===== config.mk =====
export PLATFORM = asap7
export DESIGN_NAME = uart_tx_wb
export DESIGN_NICKNAME = d
export VERILOG_FILES = /design/src/rtl/marin_uart_pkg.sv /design/src/rtl/uart_tx_fifo.sv /design/src/rtl/uart_tx_wb.sv
export SDC_FILE = /design/constraint.sdc
export NUM_CORES = 1
export LEC_CHECK = 0
export ABC_AREA = 1
export BUFFER_PORTS_ARGS = -buffer_cell BUFx2_ASAP7_75t_R
export CAP_MARGIN = 20
export CORE_UTILIZATION = 55
export CORNER = TC
export DETAILED_ROUTE_END_ITERATION = 12
export PLACE_DENSITY = 0.79
export SYNTH_ARGS = -nofsm -noshare
export SYNTH_HDL_FRONTEND = slang
export SYNTH_HIERARCHICAL = 1
export SYNTH_MINIMUM_KEEP_SIZE = 0
export SYNTH_SLANG_ARGS = --single-unit

===== constraint.sdc =====
# times in ps, capacitances in fF
create_clock -name clk_i -period 479 [get_ports clk_i]
set_input_delay 23.95 -clock clk_i [delete_from_list [all_inputs] [get_ports clk_i]]
set_output_delay 23.95 -clock clk_i [all_outputs]
set_load 1 [all_outputs]

===== src/rtl/marin_uart_pkg.sv =====
// Shared definitions for the Marin UART transmitter: register offsets,
// status bit positions, transmitter state encoding and divisor floor.
// Optional macro UART_TX_PARITY_EN adds the PARITY state.
package marin_uart_pkg;

   // Register select, taken from wb_adr_i[1]
   localparam logic REG_DATA = 1'b0;
   localparam logic REG_DIV  = 1'b1;

   // STATUS word bit positions
   localparam int ST_FULL  = 0;
   localparam int ST_EMPTY = 1;
   localparam int ST_BUSY  = 2;
   localparam int ST_OVF   = 3;

   // Smallest divisor the bit timer can honour
   localparam logic [15:0] MIN_DIV = 16'd2;

`ifdef UART_TX_PARITY_EN
   typedef enum logic [2:0] {
      S_IDLE,
      S_START,
      S_DATA,
      S_PARITY,
      S_STOP
   } tx_state_t;
`else
   typedef enum logic [1:0] {
      S_IDLE,
      S_START,
      S_DATA,
      S_STOP
   } tx_state_t;
`endif

   // Divisors below the floor are silently raised to it
   function automatic logic [15:0] clamp_div(input logic [15:0] value);
      return (value < MIN_DIV) ? MIN_DIV : value;
   endfunction

endpackage


===== src/rtl/uart_tx_fifo.sv =====
// Byte FIFO feeding the transmitter. Pushes into a full FIFO and pops
// from an empty one are ignored; full/empty/count reflect the current
// (pre-edge) occupancy so callers can decide on it within the cycle.
module uart_tx_fifo #(
   parameter int DEPTH = 8,
   localparam int AW   = $clog2(DEPTH)
) (
   input  logic          clk_i,
   input  logic          rst_i,
   input  logic          push,
   input  logic [7:0]    din,
   input  logic          pop,
   output logic [7:0]    dout,
   output logic          full,
   output logic          empty,
   output logic [AW:0]   count
);

   logic [7:0]  mem [DEPTH];
   logic [AW-1:0] wr_ptr_reg;
   logic [AW-1:0] rd_ptr_reg;
   logic [AW:0]   count_reg;
   logic          push_ok;
   logic          pop_ok;

   assign full    = (count_reg == (AW+1)'(DEPTH));
   assign empty   = (count_reg == '0);
   assign count   = count_reg;
   assign push_ok = push & ~full;
   assign pop_ok  = pop & ~empty;
   // Head of queue is visible without a read cycle so the transmitter
   // can load it on the same edge it pops
   assign dout    = mem[rd_ptr_reg];

   // Storage array, written only on accepted pushes
   always_ff @(posedge clk_i) begin
      if (push_ok) begin
         mem[wr_ptr_reg] <= din;
      end
   end

   // Pointers wrap naturally because DEPTH is a power of two
   always_ff @(posedge clk_i) begin
      if (rst_i) begin
         wr_ptr_reg <= '0;
         rd_ptr_reg <= '0;
         count_reg  <= '0;
      end else begin
         if (push_ok) begin
            wr_ptr_reg <= wr_ptr_reg + AW'(1);
         end
         if (pop_ok) begin
            rd_ptr_reg <= rd_ptr_reg + AW'(1);
         end
         if (push_ok && !pop_ok) begin
            count_reg <= count_reg + (AW+1)'(1);
         end else if (pop_ok && !push_ok) begin
            count_reg <= count_reg - (AW+1)'(1);
         end
      end
   end

endmodule


===== src/rtl/uart_tx_wb.sv =====
// 16-bit Wishbone UART transmitter: DATA pushes bytes into a FIFO,
// STATUS reports FIFO/transmitter state, DIV sets clocks per bit.
// Optional macro UART_TX_PARITY_EN appends an even-parity bit (8E1).
module uart_tx_wb
   import marin_uart_pkg::*;
#(
   parameter int          FIFO_DEPTH  = 8,
   parameter logic [15:0] DEFAULT_DIV = 16'd868
) (
   input  logic        clk_i,
   input  logic        rst_i,
   input  logic [15:0] wb_dat_i,
   output logic [15:0] wb_dat_o,
   input  logic [31:0] wb_adr_i,
   input  logic [1:0]  wb_sel_i,
   input  logic        wb_we_i,
   input  logic        wb_cyc_i,
   input  logic        wb_stb_i,
   output logic        wb_ack_o,
   output logic        tx_o
);

   localparam int CW = $clog2(FIFO_DEPTH) + 1;

   // Bus side
   logic        ack_reg;
   logic [15:0] dat_o_reg;
   logic        ovf_reg;
   logic [15:0] div_reg;
   logic [15:0] div_merged;
   logic [15:0] status_word;
   logic        access;
   logic        sel_div;
   logic        push_req;
   logic        status_rd;
   logic        div_wr;
   logic        unused_adr;

   // FIFO
   logic          fifo_pop;
   logic [7:0]    fifo_dout;
   logic          fifo_full;
   logic          fifo_empty;
   logic [CW-1:0] fifo_count;

   // Transmitter
   tx_state_t   state_reg, state_next;
   logic [7:0]  shift_reg, shift_next;
   logic [15:0] cnt_reg, cnt_next;
   logic [2:0]  bit_reg, bit_next;
   logic        tx_reg, tx_next;
   logic [15:0] div_lat_reg, div_lat_next;
`ifdef UART_TX_PARITY_EN
   logic        parity_reg, parity_next;
`endif

   assign unused_adr = ^{wb_adr_i[31:2], wb_adr_i[0]};

   assign access    = wb_cyc_i & wb_stb_i & ~ack_reg;
   assign sel_div   = (wb_adr_i[1] == REG_DIV);
   assign push_req  = access & wb_we_i & ~sel_div & wb_sel_i[0];
   assign status_rd = access & ~wb_we_i & (wb_adr_i[1] == REG_DATA);
   assign div_wr    = access & wb_we_i & sel_div;

   assign wb_ack_o = ack_reg;
   assign wb_dat_o = dat_o_reg;
   assign tx_o     = tx_reg;

   // Each byte lane of the divisor is replaced only when its select is set
   genvar gi;
   generate
      for (gi = 0; gi < 2; gi++) begin : g_div_lane
         assign div_merged[gi*8 +: 8] = wb_sel_i[gi] ? wb_dat_i[gi*8 +: 8]
                                                     : div_reg[gi*8 +: 8];
      end
   endgenerate

   // STATUS word assembled from pre-edge state
   always_comb begin
      status_word           = 16'h0000;
      status_word[ST_FULL]  = fifo_full;
      status_word[ST_EMPTY] = fifo_empty;
      status_word[ST_BUSY]  = (state_reg != S_IDLE);
      status_word[ST_OVF]   = ovf_reg;
      status_word[11:8]     = 4'(fifo_count);
   end

   uart_tx_fifo #(
      .DEPTH (FIFO_DEPTH)
   ) u_fifo (
      .clk_i (clk_i),
      .rst_i (rst_i),
      .push  (push_req),
      .din   (wb_dat_i[7:0]),
      .pop   (fifo_pop),
      .dout  (fifo_dout),
      .full  (fifo_full),
      .empty (fifo_empty),
      .count (fifo_count)
   );

   // Single-wait-state slave: ack, read data and side effects share one edge
   always_ff @(posedge clk_i) begin
      if (rst_i) begin
         ack_reg   <= 1'b0;
         dat_o_reg <= 16'h0000;
         ovf_reg   <= 1'b0;
         div_reg   <= DEFAULT_DIV;
      end else begin
         ack_reg   <= access;
         dat_o_reg <= 16'h0000;
         if (access && !wb_we_i) begin
            dat_o_reg <= sel_div ? div_reg : status_word;
         end
         if (push_req && fifo_full) begin
            ovf_reg <= 1'b1;
         end else if (status_rd) begin
            ovf_reg <= 1'b0;
         end
         if (div_wr) begin
            div_reg <= clamp_div(div_merged);
         end
      end
   end

   // Transmitter state register
   always_ff @(posedge clk_i) begin
      if (rst_i) begin
         state_reg   <= S_IDLE;
         shift_reg   <= 8'h00;
         cnt_reg     <= 16'h0000;
         bit_reg     <= 3'd0;
         tx_reg      <= 1'b1;
         div_lat_reg <= DEFAULT_DIV;
`ifdef UART_TX_PARITY_EN
         parity_reg  <= 1'b0;
`endif
      end else begin
         state_reg   <= state_next;
         shift_reg   <= shift_next;
         cnt_reg     <= cnt_next;
         bit_reg     <= bit_next;
         tx_reg      <= tx_next;
         div_lat_reg <= div_lat_next;
`ifdef UART_TX_PARITY_EN
         parity_reg  <= parity_next;
`endif
      end
   end

   // Next-state and line value: each bit lasts div_lat clocks
   always_comb begin
      state_next   = state_reg;
      shift_next   = shift_reg;
      cnt_next     = cnt_reg;
      bit_next     = bit_reg;
      tx_next      = tx_reg;
      div_lat_next = div_lat_reg;
      fifo_pop     = 1'b0;
`ifdef UART_TX_PARITY_EN
      parity_next  = parity_reg;
`endif

      case (state_reg)
         S_IDLE: begin
            tx_next = 1'b1;
         end
         S_START: begin
            if (cnt_reg == 16'd0) begin
               state_next = S_DATA;
               tx_next    = shift_reg[0];
               cnt_next   = div_lat_reg - 16'd1;
               bit_next   = 3'd0;
            end else begin
               cnt_next = cnt_reg - 16'd1;
            end
         end
         S_DATA: begin
            if (cnt_reg == 16'd0) begin
               cnt_next = div_lat_reg - 16'd1;
               if (bit_reg == 3'd7) begin
`ifdef UART_TX_PARITY_EN
                  state_next = S_PARITY;
                  tx_next    = parity_reg;
`else
                  state_next = S_STOP;
                  tx_next    = 1'b1;
`endif
               end else begin
                  shift_next = {1'b0, shift_reg[7:1]};
                  tx_next    = shift_reg[1];
                  bit_next   = bit_reg + 3'd1;
               end
            end else begin
               cnt_next = cnt_reg - 16'd1;
            end
         end
`ifdef UART_TX_PARITY_EN
         S_PARITY: begin
            if (cnt_reg == 16'd0) begin
               state_next = S_STOP;
               tx_next    = 1'b1;
               cnt_next   = div_lat_reg - 16'd1;
            end else begin
               cnt_next = cnt_reg - 16'd1;
            end
         end
`endif
         S_STOP: begin
            if (cnt_reg == 16'd0) begin
               state_next = S_IDLE;
               tx_next    = 1'b1;
            end else begin
               cnt_next = cnt_reg - 16'd1;
            end
         end
         default: begin
            state_next = S_IDLE;
            tx_next    = 1'b1;
         end
      endcase

      // A new frame starts from IDLE or directly after the final stop
      // clock, so queued bytes go out with no idle gap between them
      if (!fifo_empty && ((state_reg == S_IDLE) ||
                          ((state_reg == S_STOP) && (cnt_reg == 16'd0)))) begin
         fifo_pop     = 1'b1;
         shift_next   = fifo_dout;
         div_lat_next = div_reg;
         cnt_next     = div_reg - 16'd1;
         tx_next      = 1'b0;
         state_next   = S_START;
`ifdef UART_TX_PARITY_EN
         parity_next  = ^fifo_dout;
`endif
      end
   end

endmodule

==> flow_metrics.py, run 1 <==
metrics = {
    "timing": {
        "rsz0062_at_grt": "no",
        "maxSlewHeadroom_pct": 28.0,
        "max_freq_ghz": 2.32,
        "setup_violations": 0,
        "final_hold_viol_count": 0,
        "tightest_slew_ps": 230,
        "drv_slew": 0,
        "finClkSkew_ps": 6.88,
        "finalSetupTns_ps": 0,
        "fin_crit_sh_pct": 90.1,
        "hold_slack_ps": 3.83,
        "fin_crit_ps": 432,
    },
    "grt": {
        "grt.total_usage_pct": 9.46,
        "grt_pass1_vias": 7648,
        "gr-total-overflow": 0,
        "grt_max_degree": 53,
        "grt_pass1_wl_um": 3690,
    },
    "cts": {
        "clk_pin_slew_ps": 16,
        "cts_setup_buffers": 0,
        "cts_sinks": 157,
        "htreeDepth": 4,
        "clk_path_buf_depth": 2,
        "cts-buffers-inserted": 17,
        "clock_latency_ps": 87,
        "root_buffer": "BUFx4",
        "cts_tree": "built",
    },
    "worst_setup_path": {
        "critPathKind": "reg -> reg",
        "crit_path_max_fanout": 7,
        "worstSetupEndpointType": "register",
        "critPathArrivalTime_ps": 502,
        "cp-start-kind": "register",
        "crit_required_ps": 550,
    },
    "drt": {
        "vias": 8498,
        "wl_per_cell_um": 1.94,
        "via_per_inst": 7.24,
        "drc": 0,
        "ant_nets": 0,
        "drtIter0Drc": 219,
        "routed_wl_um": 2280,
        "firstDrtPassIters": 4,
    },
    "final_layout": {
        "num_antenna_cells": 0,
        "area_delta_synth_final_pct": 8.75,
        "largest_register_ffs": 64,
        "top_register": "u_fifo/mem",
        "fin_nets": 1107,
        "final_layout_size_suffix_gt1_share_pct": 25.8,
        "post-route-util_pct": 61.2,
    },
    "synthesis": {
        "netlist_area_um2": 126,
        "netlist_instances": 1003,
        "ys_types": 32,
        "ys_seq_area_share_pct": 36.4,
        "synth_fp_nets": 1059,
        "synth_ff_type": "DFFHQNx1",
        "synth.avg_cell_area_um2": 0.126,
        "yosysWarnings": 33,
        "ys_seq_elements": 157,
        "async_flop_share_pct": 0,
    },
    "floorplanning": {
        "dieArea_um2": 293,
        "die_h_um": 17.1,
        "core_area_um2": 224,
        "initial_core_util_pct": 56.3,
        "io_pins": 73,
        "row_count": 55,
        "dieWidth_um": 17.1,
    },
    "status": {
        "outcome": "completed",
    },
    "pwr": {
        "leakagePower_nw": 125,
        "powerDensity_mw_per_mm2": 12300,
        "vdd_drop_max_mv": 4.87,
    },
    "place": {
        "hpwl_um": 1570,
        "gp_congestion": 0.553,
        "numPortBuffers": 41,
    },
    "flow_run": {
        "cap_violations": 0,
    },
    "worst_hold_path": {
        "hold_path_class": "in -> reg",
    },
}
[final timing paths]
kind | from | endpoint | slack [ps] | cells past startpoint
worst max register to register | cnt_reg[0] | u_fifo/count[2] | 47 | 14
worst max-delay path | cnt_reg[0] | u_fifo/count[2] | 47 | 14
worst min-delay path | wb_dat_i[9] | div_reg[9] | 4 | 4
worst min register to register | div_reg[13] | wb_dat_o[13] | 60 | 1
[cells in the mapped netlist, types with 6 or more instances]
cell        n  area, µm²
AO21x1    161       14.1
DFFHQNx1  157       45.8
NAND2x1   127       11.1
NOR2x1    106       9.27
INVx1      85       3.72
OA21x2     82       8.37
AOI21x1    56       6.53
BUFx2      40       2.92
XOR2x2     24       3.85
AND2x2     23       2.01
OAI21x1    23       2.68
OR3x1      18       1.57
AND3x1     13       1.14
NAND3x1    11       1.76
AOI22x1     9       1.31
NAND2x2     8       1.17
NOR3x1      7       1.12
BUFx6f      6      0.875
OA211x2     6      0.700
[worst max-delay path, stage by stage (launching register included)]
cell and delay, ps:
DFFHQNx1 67, NAND2x2 33, NOR2x2 30, NAND2x2 33
NOR2x2 24, AOI21x1 28, NOR2x1 26, OAI21x1 30
NAND2x1 21, FAx1 36, INVx1 18, AOI21x1 17
NOR2x1 17, AND2x2 24, NOR2x1 11
[timing repair]
item                                   CTS  global route
setup endpoints to repair                0             0
resized for setup                        0             0
hold buffers                            30             2
endpoints found under the hold margin   75             2
[layout make-up]
class	instances	area [µm²]
inverters	87	3.89
multi-input cells	705	71.0
well taps	110	3.21
clock inverters	8	1.33
clock buffers	24	5.51
fillers	1151	86.8
flip-flops and latches	157	45.8
repair buffers	83	6.25
[cells by family (layout without fill, tap and decap cells)]
group	Yosys count	in the layout	synth area share [%]
compound gates	348	348	28.1
simple gates	327	327	24.4
flops	157	157	36.4
buf+inv	141	202	7.28
xor+xnor	29	29	3.69
fa+ha+maj	1	1	0.162
[per-layer routing]
| layer | part of all wire [%] | wire length [µm] | vias to the layer above | GRT usage, % |
|---|---|---|---|---|
| M5 | 1.8 | 40 | 2 | 1.83 |
| M7 | 0 | 0 | - | 0 |
| M6 | 0.18 | 4 | 0 | 0 |
| M1 | - | - | 3406 | - |
| M3 | 50 | 1140 | 373 | 19.1 |
| M4 | 7.3 | 166 | 52 | 2.23 |
| M2 | 41 | 925 | 4665 | 22.8 |
[through the flow]
stage | worst slack [ps] | power, mW | area, µm² | cells
global route | 34.1 | 1.73 | 137 | 1174
detailed placement | 51.6 | 1.26 | 128 | 1110
floorplan | 16.9 | 1.20 | 126 | 1003
CTS | 55.9 | 1.68 | 137 | 1172
global placement | 58.2 | 1.26 | 128 | 1110
finish | 47.4 | 1.68 | 137 | 1174
[cell usage in the layout, fill, tap and decap left out, types with 2 or more instances in the layout]
master	instances
AND2x2	23
AND3x1	13
AND4x1	5
AO21x1	161
AOI211x1	5
AOI21x1	56
AOI22x1	9
BUFx10	17
BUFx2	74
BUFx24	4
BUFx3	9
DFFHQNx1	157
INVx1	85
INVx4	2
INVx5	2
INVx6	2
NAND2x1	127
NAND2x2	8
NAND3x1	11
NOR2x1	106
NOR2x2	5
NOR3x1	7
OA211x2	6
OA21x2	82
OAI21x1	23
OAI22x1	4
OR2x2	4
OR3x1	18
XNOR2x2	5
XOR2x2	24
[where the power goes]
group          switching [mW]  internal [mW]
Sequential             0.0562          0.485
Combinational           0.421          0.295
Clock                   0.168          0.255
Total                   0.645           1.04
No activity file was read; power rests on OpenSTA's default activity.
==> inputs of run 2 (changes only) <==
- PLACE_DENSITY: 0.79 -> 0.78
- TNS_END_PERCENT: unset -> 50
==> run 2 against run 1 <==
  * Sequential power barely moved
  * Sequential share of layout area is 0.26 points higher
  * Combinational power down 0.7%
  * Fmax increased by 0.34%
  * Global-route usage fell by 0.18 points
  * Utilization decreased by 0.48 points
  * Non-clock buffer count is the same
  * Setup slack improved by 1.5 ps
  * Die area stayed put
  * Register-to-register slack about the same
  * Hold slack worse by 1.0 ps
  * Flip-flop and latch count did not move
==> flow_metrics.py, run 2 (synthesized netlist as in run 1, its figures left out) <==
metrics = {
    "drt": {
        "firstDrtPassIters": 4,
        "wl_per_cell_um": 1.90,
        "ant_nets": 0,
        "vias": 8285,
        "drc": 0,
        "via_per_inst": 7.06,
        "routed_wl_um": 2230,
        "drtIter0Drc": 142,
    },
    "cts": {
        "cts-buffers-inserted": 17,
        "cts_setup_buffers": 0,
        "clk_pin_slew_ps": 17,
        "root_buffer": "BUFx4",
        "clk_path_buf_depth": 2,
        "cts_sinks": 157,
        "cts_resized": 0,
        "ctsHoldBuffers": 28,
        "htreeDepth": 4,
        "cts_tree": "built",
        "clock_latency_ps": 87,
    },
    "timing": {
        "rsz0062_at_grt": "no",
        "finalSetupTns_ps": 0,
        "setup_violations": 0,
        "max_freq_ghz": 2.32,
        "finClkSkew_ps": 7.52,
        "tightest_slew_ps": 235,
        "fin_crit_ps": 430,
        "drv_slew": 0,
        "fin_crit_sh_pct": 89.8,
        "maxSlewHeadroom_pct": 26.7,
        "final_hold_viol_count": 0,
    },
    "worst_setup_path": {
        "crit_path_max_fanout": 7,
        "crit_required_ps": 549,
        "critPathKind": "reg -> reg",
        "worstSetupEndpointType": "register",
        "cp-start-kind": "register",
        "critPathArrivalTime_ps": 500,
    },
    "grt": {
        "grt.total_usage_pct": 9.28,
        "gr-total-overflow": 0,
        "grt_pass1_wl_um": 3620,
        "grt_max_degree": 49,
        "grt_pass1_vias": 7580,
    },
    "final_layout": {
        "final_layout_size_suffix_gt1_share_pct": 25.8,
        "area_delta_synth_final_pct": 7.91,
        "final_cell_mix": "AO21x1 (161), DFFHQNx1 (157), NAND2x1 (127)",
        "fillers": 1117,
        "instances_no_fill": 1173,
        "top_register": "u_fifo/mem",
        "final_common_cell": "AO21x1",
        "largest_register_ffs": 64,
        "num_antenna_cells": 0,
        "fin_nets": 1107,
    },
    "flow_run": {
        "cap_violations": 0,
    },
    "pwr": {
        "powerDensity_mw_per_mm2": 12000,
        "leakagePower_nw": 123,
        "vdd_drop_max_mv": 4.50,
    },
    "floorplanning": {
        "core_area_um2": 224,
        "initial_core_util_pct": 56.3,
        "dieArea_um2": 293,
        "die_h_um": 17.1,
        "dieWidth_um": 17.1,
        "io_pins": 73,
        "row_count": 55,
    },
    "place": {
        "hpwl_um": 1580,
        "gp_congestion": 0.555,
        "dp.cells": 1110,
        "numPortBuffers": 41,
    },
    "worst_hold_path": {
        "hold_path_class": "in -> reg",
    },
    "status": {
        "outcome": "completed",
    },
}
run 2: cell type report:
type	count	area, µm²	share of cell area [%]
Inverter	87	3.89	2.87
Clock inverter	8	1.02	0.751
Tap cell	110	3.21	2.36
Timing Repair Buffer	83	6.25	4.60
Sequential cell	157	45.8	33.7
Multi-Input combinational cell	705	71.0	52.2
Clock buffer	23	4.75	3.50
run 2: per-stage QoR:
stage          area (µm²)  util [%]  total power [mW]  hold WS, ps  worst slack [ps]
2_1_floorplan         126         -              1.20         20.4              16.9
3_3_place_gp          128      57.1              1.26         60.3              59.3
3_5_place_dp          128      57.1              1.26         60.7              53.2
4_1_cts               136      60.6              1.63        0.212              55.4
5_1_grt               136      60.7              1.68         1.37              33.3
6_report              136      60.7              1.63         2.83              48.8
run 2: worst paths after layout:
path / start / endpoint / slack [ps] / cells after the start
hold / removal: rst_i / u_fifo/count[0] / 3 / 3
hold reg to reg: div_reg[13] / wb_dat_o[13] / 59 / 1
setup / recovery: cnt_reg[0] / u_fifo/count[2] / 49 / 14
setup reg to reg: cnt_reg[0] / u_fifo/count[2] / 49 / 14
run 2: critical path, stage by stage (launching register included):
cell,delay [ps]
DFFHQNx1,66
NAND2x2,32
NOR2x2,30
NAND2x2,33
NOR2x2,24
AOI21x1,26
NOR2x1,26
OAI21x1,31
NAND2x1,21
FAx1,37
INVx1,19
AOI21x1,17
NOR2x1,16
AND2x2,23
NOR2x1,10
run 2: per-layer routing:
metal  part of all wire [%]  wire, µm  GRT usage (%)  vias up
M1                        -         -              -     3405
M5                      1.7        37           1.87        2
M6                     0.13         3              0        0
M3                       49      1100           18.4      322
M2                       43       952           22.9     4508
M4                      6.2       138           1.90       48
M7                        0         0              0        -
run 2: where the power goes:
part | switching (mW) | internal, mW | leakage (nW)
clock network | 0.159 | 0.216 | 8.12
logic | 0.417 | 0.293 | 81.1
registers | 0.0563 | 0.486 | 34.3
==> inputs of run 3 (changes only) <==
- ABC_AREA: 1 -> unset
- CORE_MARGIN: unset -> 2
==> run 3 against run 2 <==
  * Global-route usage down 1.3 points
  * Largest cell class unchanged
  * Fmax is 3.5% lower
  * Critical endpoint is now u_fifo/count[1]
  * Flip-flop and latch count did not move
  * Hold slack better by 0.091 ps
  * Non-clock buffer count increased by 21
  * Highest routed layer is now M5
  * Sequential power decreased by 18%
  * Critical path depth is 5 lower
==> flow_metrics.py, run 3 <==
metrics = {
    "synthesis": {
        "yosys-top-cells-count": "DFFHQNx1 (157), INVx1 (99), AO21x1 (85)",
        "synth.avg_cell_area_um2": 0.128,
        "netlist_area_um2": 124,
        "synth_ff_type": "DFFHQNx1",
        "synth_top_area_share_pct": 36.8,
        "netlist_instances": 970,
        "ys_types": 44,
        "yosysWarnings": 33,
        "async_flop_share_pct": 0,
        "ys_seq_area_share_pct": 36.8,
        "yosysMostFrequentCell": "DFFHQNx1",
        "synth_top_area_cell": "DFFHQNx1",
        "synth_fp_nets": 1026,
        "netlist_top_cells_area": "DFFHQNx1 (37%), OA211x2 (7.0%), AO21x1 (6.0%), NAND2x1 (5.8%), AOI21x1 (5.3%)",
        "ys_seq_elements": 157,
    },
    "cts": {
        "cts_tree": "built",
        "root_buffer": "BUFx4",
        "clock_latency_ps": 87,
        "clk_path_buf_depth": 2,
        "cts_resized": 0,
        "cts_sinks": 157,
        "ctsHoldBuffers": 45,
        "cts-buffers-inserted": 17,
        "htreeDepth": 4,
        "clk_pin_slew_ps": 18,
        "cts_setup_buffers": 0,
    },
    "final_layout": {
        "num_antenna_cells": 0,
        "largest_register_ffs": 64,
        "final_common_cell": "DFFHQNx1",
        "area_delta_synth_final_pct": 8.65,
        "fin_nets": 1084,
        "top_register": "u_fifo/mem",
        "design_area_um2": 135,
        "final_layout_size_suffix_gt1_share_pct": 34.9,
        "final_cell_mix": "DFFHQNx1 (156), INVx1 (99), BUFx2 (91)",
    },
    "grt": {
        "grt.total_usage_pct": 8.02,
        "grt_pass1_wl_um": 3820,
        "gr-total-overflow": 0,
        "grt_max_degree": 65,
        "grt_pass1_vias": 7622,
    },
    "worst_setup_path": {
        "slowest_stage": "AND4x1",
        "cp-start-kind": "register",
        "rrSetupSlack_ps": 33,
        "crit_required_ps": 557,
        "critPathKind": "reg -> reg",
        "critPathArrivalTime_ps": 523,
        "worstSetupEndpointType": "register",
        "crit_path_max_fanout": 13,
        "path_cells": "AND4x1 > AND5x2 > AOI21x1 > INVx2 > AO21x1 > FAx1 > INVx1 > OR3x1 > OA211x2",
        "crit_path_max_incr_delay_ps": 79,
    },
    "floorplanning": {
        "dieWidth_um": 19.0,
        "row_count": 55,
        "core_area_um2": 222,
        "initial_core_util_pct": 56.0,
        "dieArea_um2": 362,
        "die_h_um": 19.0,
        "io_pins": 73,
    },
    "drt": {
        "wl_m3_um": 1270,
        "via_per_inst": 7.52,
        "drc": 0,
        "drtIter0Drc": 232,
        "firstDrtPassIters": 5,
        "wl_per_cell_um": 2.12,
        "ant_nets": 0,
        "routed_wl_um": 2450,
        "wl_m2_um": 906,
        "m4_length_um": 199,
        "vias": 8655,
    },
    "timing": {
        "finClkSkew_ps": 6.46,
        "fin_crit_sh_pct": 93.0,
        "fin_crit_ps": 446,
        "setup_ws_ps": 33.4,
        "setup_violations": 0,
        "max_freq_ghz": 2.24,
        "tightest_slew_ps": 193,
        "rsz0062_at_grt": "no",
        "final_hold_viol_count": 0,
        "hold_slack_ps": 2.93,
        "maxSlewHeadroom_pct": 39.7,
        "finalSetupTns_ps": 0,
        "drv_slew": 0,
    },
    "flow_run": {
        "cap_violations": 0,
    },
    "pwr": {
        "leakagePower_nw": 137,
        "powerDensity_mw_per_mm2": 9050,
        "power_mw": 1.22,
        "vdd_drop_max_mv": 7.28,
    },
    "status": {
        "outcome": "completed",
    },
    "place": {
        "dp_slack_ps": 44.5,
        "dpl_cell_area_um2": 126,
        "hpwl_um": 1660,
        "gp_congestion": 0.546,
        "numPortBuffers": 41,
    },
    "worst_hold_path": {
        "hold_path_class": "in -> reg",
    },
}
==> run 3: cell count changes in the layout (fill, tap and decap cells not counted), moves of 45 or more <==
| cell | delta |
|---|---|
| AND3x1 | +50 |
| AO21x1 | -76 |
| NAND2x1 | -45 |
| NOR2x1 | -80 |
| OA211x2 | +69 |
| OA21x2 | -67 |
==> run 3: worst max-delay path: cells and delay by family, from the launching register on <==
family | cells | cell delay [ps]
AND/OR/NAND/NOR | 3 | 176
adder cells (fa/ha/maj) | 1 | 41
AO/OA/AOI/OAI | 3 | 98
flip-flops | 1 | 72
buffers and inverters | 2 | 43
==> run 3: metal layers <==
| layer | track usage, % | vias up | share of wire (%) |
|---|---|---|---|
| M4 | 1.52 | 61 | 8.1 |
| M1 | - | 3466 | - |
| M2 | 17.7 | 4676 | 37 |
| M6 | 0 | 0 | 0 |
| M5 | 2.40 | 0 | 2.8 |
| M3 | 17.1 | 452 | 52 |
| M7 | 0 | - | 0 |
==> run 3: metrics by stage <==
stage | utilization, % | std cells
floorplan | - | 970
global placement | 56.5 | 1070
detailed placement | 56.5 | 1070
CTS | 60.7 | 1147
global route | 60.8 | 1151
finish | 60.8 | 1151
==> run 3: kinds of logic after synthesis <==
family / share of synthesized area [%]
and+or+nand+nor: 24.0
AOI/OAI and AO/OA: 25.0
buffers and inverters: 8.57
DFF: 36.8
xor gates and xnor gates: 5.42
adders and majority gates: 0.164
==> run 3: area by class of cell <==
class	instances	area [µm²]
Inverter	101	4.45
Multi-Input combinational cell	647	67.9
Tap cell	110	3.21
Sequential cell	157	45.8
Timing Repair Buffer	104	7.79
Fill cell	1101	87.0
Clock buffer	19	3.88
Clock inverter	13	2.08
==> run 3: final timing paths <==
kind,depth (start not counted),start,end
setup / recovery,9,cnt_reg[0],u_fifo/count[1]
hold / removal,4,wb_sel_i[1],div_reg[10]
setup reg to reg,9,cnt_reg[0],u_fifo/count[1]
hold reg to reg,2,shift_reg[7],shift_reg[6]
==> run 3: where the power goes <==
part           internal [mW]  switching [mW]  leakage [nW]  total (mW)
Combinational          0.231           0.182          94.8       0.413
Clock                  0.187           0.176          7.68       0.364
Sequential             0.423          0.0236          34.2       0.446
